## src/rtl/rr_arbiter4.sv

```systemverilog
// rr_arbiter4 -- four-requester round-robin arbiter with a bounded tenure.
//
// Purpose:
//   Grants one shared downstream resource to one of four level-sensitive
//   requesters. The search for the next owner starts just after the last
//   owner and wraps 3 -> 0, so every requester is eventually served. A
//   hold counter limits how long one owner may keep the grant. When the
//   limit is reached the grant rotates, and EXPIRE pulses for one cycle.
//
// Ports:
//   clk     in   1  system clock, rising edge
//   rst     in   1  asynchronous, active-high reset
//   REQ     in   4  request vector, bit i = requester i
//   GNT     out  4  registered one-hot grant, zero when idle
//   GNT_ID  out  2  encoded owner index, zero when idle
//   VALID   out  1  a grant is active (OR of GNT)
//   EXPIRE  out  1  one-cycle pulse after a tenure ended by the hold limit
//
// Parameters:
//   MAX_HOLD  maximum consecutive granted cycles per tenure (1..15)
//   CNT_W     hold counter width, 2**CNT_W > MAX_HOLD

module rr_arbiter4 #(
  parameter int MAX_HOLD = 8,
  parameter int CNT_W    = 4
) (
  input  logic       clk,
  input  logic       rst,
  input  logic [3:0] REQ,
  output logic [3:0] GNT,
  output logic [1:0] GNT_ID,
  output logic       VALID,
  output logic       EXPIRE
);

  typedef enum logic {
    IDLE  = 1'b0,
    GRANT = 1'b1
  } state_t;

  localparam logic [CNT_W-1:0] HOLD_LIMIT = CNT_W'(MAX_HOLD);
  localparam logic [CNT_W-1:0] HOLD_ONE   = CNT_W'(1);

  state_t           state_q,  state_d;
  logic [3:0]       gnt_q,    gnt_d;
  logic [1:0]       gnt_id_q, gnt_id_d;
  logic [1:0]       last_q,   last_d;
  logic [CNT_W-1:0] hold_q,   hold_d;
  logic             expire_q, expire_d;

  // Round-robin search. Candidates are base+1, base+2, base+3, base+4
  // (mod 4). The base itself is tried last, so an expiring owner is
  // re-granted only when nobody else is asking.
  logic [1:0] search_base;
  logic       pick_found;
  logic [1:0] pick_idx;

  always_comb begin
    logic [1:0] cand;
    pick_found = 1'b0;
    pick_idx   = 2'd0;
    cand       = 2'd0;
    for (int k = 1; k <= 4; k++) begin
      cand = search_base + 2'(k);
      if (!pick_found && REQ[cand]) begin
        pick_found = 1'b1;
        pick_idx   = cand;
      end
    end
  end

  // When idle, the search resumes after the last owner. While granted,
  // every non-continue outcome makes the current owner the new LAST, so
  // the search starts after the owner.
  assign search_base = (state_q == GRANT) ? gnt_id_q : last_q;

  always_comb begin
    state_d  = state_q;
    gnt_id_d = gnt_id_q;
    last_d   = last_q;
    hold_d   = hold_q;
    expire_d = 1'b0;

    case (state_q)
      IDLE: begin
        if (pick_found) begin
          state_d  = GRANT;
          gnt_id_d = pick_idx;
          hold_d   = HOLD_ONE;
        end
      end

      GRANT: begin
        if (REQ[gnt_id_q] && (hold_q < HOLD_LIMIT)) begin
          hold_d = hold_q + HOLD_ONE;
        end else begin
          // Either a release or an expiry. If REQ is still high, the hold
          // limit ended this tenure.
          last_d   = gnt_id_q;
          expire_d = REQ[gnt_id_q];
          if (pick_found) begin
            gnt_id_d = pick_idx;
            hold_d   = HOLD_ONE;
          end else begin
            state_d  = IDLE;
            gnt_id_d = 2'd0;
            hold_d   = '0;
          end
        end
      end

      default: begin
        state_d  = IDLE;
        gnt_id_d = 2'd0;
        hold_d   = '0;
      end
    endcase

    gnt_d = (state_d == GRANT) ? (4'b0001 << gnt_id_d) : 4'b0000;
  end

  always_ff @(posedge clk or posedge rst) begin
    if (rst) begin
      state_q  <= IDLE;
      gnt_q    <= 4'b0000;
      gnt_id_q <= 2'd0;
      last_q   <= 2'd3;
      hold_q   <= '0;
      expire_q <= 1'b0;
    end else begin
      state_q  <= state_d;
      gnt_q    <= gnt_d;
      gnt_id_q <= gnt_id_d;
      last_q   <= last_d;
      hold_q   <= hold_d;
      expire_q <= expire_d;
    end
  end

  assign GNT    = gnt_q;
  assign GNT_ID = gnt_id_q;
  assign VALID  = |gnt_q;
  assign EXPIRE = expire_q;

endmodule
```

## config.mk

```make
export PLATFORM = asap7
export DESIGN_NAME = rr_arbiter4
export DESIGN_NICKNAME = d
export VERILOG_FILES = /design/src/rtl/rr_arbiter4.sv
export SDC_FILE = /design/constraint.sdc
export NUM_CORES = 1
export LEC_CHECK = 0
export BUFFER_PORTS_ARGS = -buffer_cell BUFx2_ASAP7_75t_R
export CORE_ASPECT_RATIO = 0.8
export CORE_MARGIN = 1
export CORE_UTILIZATION = 60
export CORNER = TC
export CTS_CLUSTER_DIAMETER = 5
export DETAILED_ROUTE_END_ITERATION = 8
export PLACE_DENSITY = 0.84
export SYNTH_ARGS = -nofsm -noshare
export SYNTH_HDL_FRONTEND = slang
export SYNTH_SLANG_ARGS = --single-unit
```

## constraint.sdc

```tcl
# times in ps, capacitances in fF
create_clock -name clk -period 540 [get_ports clk]
set_clock_uncertainty 20 [all_clocks]
set_input_delay 81 -clock clk [delete_from_list [all_inputs] [get_ports clk]]
set_output_delay 81 -clock clk [all_outputs]
set_load 5 [all_outputs]
```

* Word-level counts from Yosys, hierarchy flattened
Cells that the tools add are included.
** Operators by class
- Equal/unequal tests :: 1
- Bitwise logic cells :: 2
- Order comparisons :: 6
- Mux-type cells :: 33
- Shifts and indexed selects :: 1
- Reductions and logical operators :: 9
- Add/subtract/negate cells :: 4
** Operators with widths (number)
- $mux W2 :: 8
- $lt A2 B3 Y1 const B :: 5
- $mux W1 :: 14
- $mux W4 :: 3
- $bmux W1 S2 :: 5
- $pmux W4 S2 :: 1
- $add A2 B2 Y2 const B :: 2
- $add A4 B1 Y4 const B :: 1
- $logic_and A1 B1 Y1 :: 4
- $lt A4 B4 Y1 const B :: 1
- $pmux W2 S2 :: 1
- $reduce_or A4 Y1 :: 1
- $shl A1 B2 Y4 const A :: 1
- $logic_not A1 Y1 :: 3
- $add A2 B1 Y2 const B :: 1
- $ne A2 B2 Y1 const B :: 1
- $not A1 Y1 :: 2
- $pmux W1 S2 :: 1
- $reduce_and A2 Y1 :: 1
** Word-level totals
- Input bits :: 6
- Logic and storage cells :: 62
- Register bits :: 14

* Longest topological paths before layout
- Depth after elaboration :: 19
- Mapped depth :: 8
- Mapped depth without buffers :: 7

* Least setup slack after synthesis
Ideal clock, no wire load.
- Kind :: reg2reg
- Start :: register gnt_id_q[1] (netlist: GNT_ID[1])
- End :: register gnt_q[0] (netlist: GNT[0])
- Slack :: 199.2 ps
- Setup time :: 20.0 ps
- Required time :: 500.0 ps
- Cell stages (with the launch flop) :: 8
- Data arrival time :: 300.8 ps
- Cell sequence :: DFFASRHQNx1 -> INVx4 -> OA211x2 -> OR4x1 -> BUFx6f -> OA211x2 -> OAI22x1 -> AND3x2
** Between the ends
- Longest elaborated chain between the ends :: 19
- Elaborated cells between the ends (all ways) :: 38
- Classes of those cells :: add/sub: 3; shift: 1; mux: 27; reduce/logical: 7
** RTL lines
- start, declared :: RTL line 46 : logic [1:0] gnt_id_q, gnt_id_d;
- start signal, assigned :: RTL line 133 : gnt_id_q <= gnt_id_d;
- $mux W2 :: RTL line 75 : assign search_base = (state_q == GRANT) ? gnt_id_q : last_q;
- $add A2 B1 Y2 :: RTL line 64 : cand = search_base + 2'(k);
- $bmux W1 S2 :: RTL line 65 : if (!pick_found && REQ[cand]) begin
- $mux W1 (implied by the code) :: RTL line 65
- $mux W1 :: RTL line 65
- $logic_not A1 Y1 :: RTL line 65
- $logic_and A1 B1 Y1 :: RTL line 65
- $mux W1 :: RTL line 65
- (+4 left out)
- $logic_and A1 B1 Y1 :: RTL line 65
- $mux W2 or $mux W1 (tied branches) :: RTL line 65
- $mux W2 :: RTL line 101 : if (pick_found) begin
- $mux W2 :: RTL line 94 : if (REQ[gnt_id_q] && (hold_q < HOLD_LIMIT)) begin
- $pmux W2 S2 :: RTL line 84 : case (state_q)
- $shl A1 B2 Y4 :: RTL line 119 : gnt_d = (state_d == GRANT) ? (4'b0001 << gnt_id_d) : 4'b0000;
- $mux W4 * :: RTL line 119
- net gnt_d[0] :: RTL line 45 : logic [3:0] gnt_q, gnt_d;
- end signal, assigned :: RTL line 132 : gnt_q <= gnt_d;
- end, declared :: RTL line 45
Mark *: on every way through the listed nets, which the timed path passes. The rest lies on a longest branch. The select of a mux whose other input is x is not followed.
A chain may end at the register's enable or synchronous reset.

* Worst setup path in the final report
- Start :: register gnt_id_q[1] (netlist: GNT_ID[1])
- End :: register gnt_q[2] (netlist: GNT[2])
Same word-level chain as after synthesis.

==> flow_summary.ini <==
[status]
run_status = finished clean

[sta]
maxSlewHeadroom_pct = 62.6
worst_pin_slew_ps = 120
final.hold.worst_slack_ps = 40.0
report.final.setup_viol = 0
min_period_over_period_pct = 66.9
achievable-frequency_ghz = 2.77
finalSetupTns_ps = 0
slew_violations = 0
setup_repair_after_global_routing_missed_its_margin = false
finalWorstPathRequiredPeriod_ps = 361
hold_viol = 0

[logic_synthesis]
yosys_warnings = 1
ys_seq_area_share_pct = 40.9
netlist-cell-type-count = 25
synth_area_per_cell_um2 = 0.130
yosys.area_share.simple_pct = 17.4
ys_seq_elements = 14
synth_cells = 100
synth_area_um2 = 13.0
synth_top_cell_by_area = DFFASRHQNx1
synthTopCellsByArea = DFFASRHQNx1, OA21x2, INVx1, AO21x1, OA211x2
synth_compound_area_share_pct = 30.1
synthXorXnorAreaFrac_pct = 0
post_synth_fa_ha_maj_area_fraction_pct = 0
combinational_family_with_the_most_area_after_synthesis = compound AO/OA/AOI/OAI gates
fraction_of_post_synthesis_cell_area_in_the_top_cell_type_by_area_pct = 40.9

[clock_network]
cts.clk_slew.worst_paths_ps = 27
cts_max_path_buffers = 2
cts_root_buffer = BUFx2
clock_tree_from_tritoncts = done
source_to_sink_clock_delay_at_the_later_pin_of_the_worst_skew_pair_ps = 44
cts_sink_cnt = 14
cts_buffers = 3
holdBufCountCts = 0
post_cts_resized = 0
clock_tree.htree_level_count = 1
postCtsSetupBuffers = 0

[critical_path]
timing.critical_path.fanout_max = 7
crit_path_end_kind = flop
cp.arrival_ps = 369
timing_worst_setup_path_type = flop to flop
worst_setup_path_start_kind = flop
worst_ep_required_time_ps = 547

[finish]
areaGrowthSynthToFinish_pct = 17.2
antenna_cells_inserted = 0
nNetsFinal = 132
post_route_cells_drive_above_1_share_pct = 32.8
fill_cells = 120
count_of_non_filler_cells_in_the_finished_layout = 155

[floorplanning]
core_region_area_um2 = 20.8
design.portCount = 14
chipWidth_um = 7.20
floorplan.rows = 15
fp.dieH_um = 6.16
dieArea_um2 = 44.3
initial_utilization_pct = 62.4

[place]
io_buffers = 13
place_hpwl_um = 172
dp.cells = 151
place_congestion = 0.474

[routing]
antenna_left = 0
detail_route.wl_per_cell_um = 1.44
post-route-drc-count = 0
detail_route.vias_per_cell = 6.28
route.final.wire_length_um = 223
detailedRoute.firstPassIterationCount = 2
vias = 973
detailedRoute.firstIterationViolations = 20

[pwr]
max-vdd-ir-drop_v = 0.00546
pwr_density_cell_mw_per_mm2 = 12700
p_leak_uw = 0.00977

[min_path]
min-delay-path-class = input pin to asynchronous set/reset pin

[global_route]
grt_overflow = 0
grt_pass1_wl_um = 375
grt_total_usage_pct = 6.92
maximum_number_of_pins_on_one_net_before_global_route_repair = 15
first_global_vias = 882

[flow_run]
cap_violations = 0
-- flip-flops by register name, summed over array words and instances, names as in the netlist --
register / flops
GNT: 4
GNT_ID: 2
hold_q: 4
last_q: 2
EXPIRE: 1
state_q: 1
-- final timing paths --
path                        endpoint  slack, ps  startpoint  cells past startpoint
max                           GNT[2]        179   GNT_ID[1]                      5
min                           EXPIRE         40         rst                      2
max reg2reg                   GNT[2]        179   GNT_ID[1]                      5
min reg2reg                hold_q[3]         48   hold_q[3]                      1
max in group asynchronous  last_q[0]        403         rst                      2
min in group clk           hold_q[3]         48   hold_q[3]                      1
-- synthesized netlist by cell type --
| cell | instances |
|---|---|
| AND2x2 | 2 |
| OR2x2 | 1 |
| OA22x2 | 1 |
| AOI21x1 | 3 |
| AO32x1 | 2 |
| OAI22x1 | 2 |
| AND4x1 | 1 |
| DFFASRHQNx1 | 14 |
| OR3x1 | 5 |
| OA21x2 | 10 |
| BUFx4f | 1 |
| NOR2x1 | 3 |
| AND3x2 | 2 |
| INVx4 | 1 |
| NAND2x1 | 7 |
| AND3x1 | 2 |
| OAI21x1 | 4 |
| INVx1 | 17 |
| OR4x1 | 2 |
| AO21x1 | 8 |
| INVx2 | 1 |
| BUFx6f | 2 |
| TIEHIx1 | 1 |
| BUFx2 | 2 |
| OA211x2 | 6 |
-- logic make-up after synthesis --
group	after synthesis
compound gates	36
simple gates	25
flops	14
buf+inv	24
other cells	1
-- stage by stage --
stage	worst slack [ps]	power (uW)	instance area [um2]	utilization [%]
6_report	179	193	15.2	73.1
5_1_grt	173	200	15.2	73.1
4_1_cts	180	193	15.2	73.1
3_5_place_dp	172	171	14.8	71.2
3_3_place_gp	179	169	14.8	71.2
2_1_floorplan	199	162	13.5	-
-- cell type report --
cell class                      count  area, um2  area share (%)
Clock buffer                        4      0.394            2.59
Multi-Input combinational cell     61       6.17            40.6
Tap cell                           30      0.875            5.76
Tie cell                           14      0.612            4.03
Sequential cell                    14       5.31            34.9
Inverter                           19      0.889            5.85
Timing Repair Buffer               13      0.948            6.24
-- routing by layer --
metal	wire (um)	global-route usage, %	up-vias
M1	-	-	374
M2	81	14.3	532
M3	112	14.1	59
M4	25	3.96	8
M5	3	1.43	0
M6	0	0	0
M7	0	0	-
-- critical path: stages, from the launching register on --
cell,delay [ps]
DFFASRHQNx1,91
OA211x2,59
OR4x1,61
OA211x2,56
OAI22x1,23
AND3x2,33
-- layout by cell type (no fill, tap or decap), types with 2 or more instances in the layout --
master | synthesis | layout
DFFASRHQNx1 | 14 | 14
OR3x1 | 5 | 5
AND2x2 | 2 | 2
AO32x1 | 2 | 2
AO21x1 | 8 | 8
AND3x2 | 2 | 2
OAI21x1 | 4 | 4
BUFx2 | 2 | 16
OA211x2 | 6 | 6
NAND2x1 | 7 | 7
OR4x1 | 2 | 2
INVx1 | 17 | 17
TIEHIx1 | 1 | 14
OA21x2 | 10 | 10
OAI22x1 | 2 | 2
AND3x1 | 2 | 2
NOR2x1 | 3 | 3
AOI21x1 | 3 | 3
-- report_power, final --
| part | internal [uW] | switching [uW] | total, uW |
|---|---|---|---|
| Sequential | 44.5 | 15.4 | 59.9 |
| Clock | 11.9 | 10.5 | 22.4 |
| Combinational | 52.7 | 58.1 | 111 |
| Total | 109 | 84.0 | 193 |
Power figures use the tool's default switching activity.
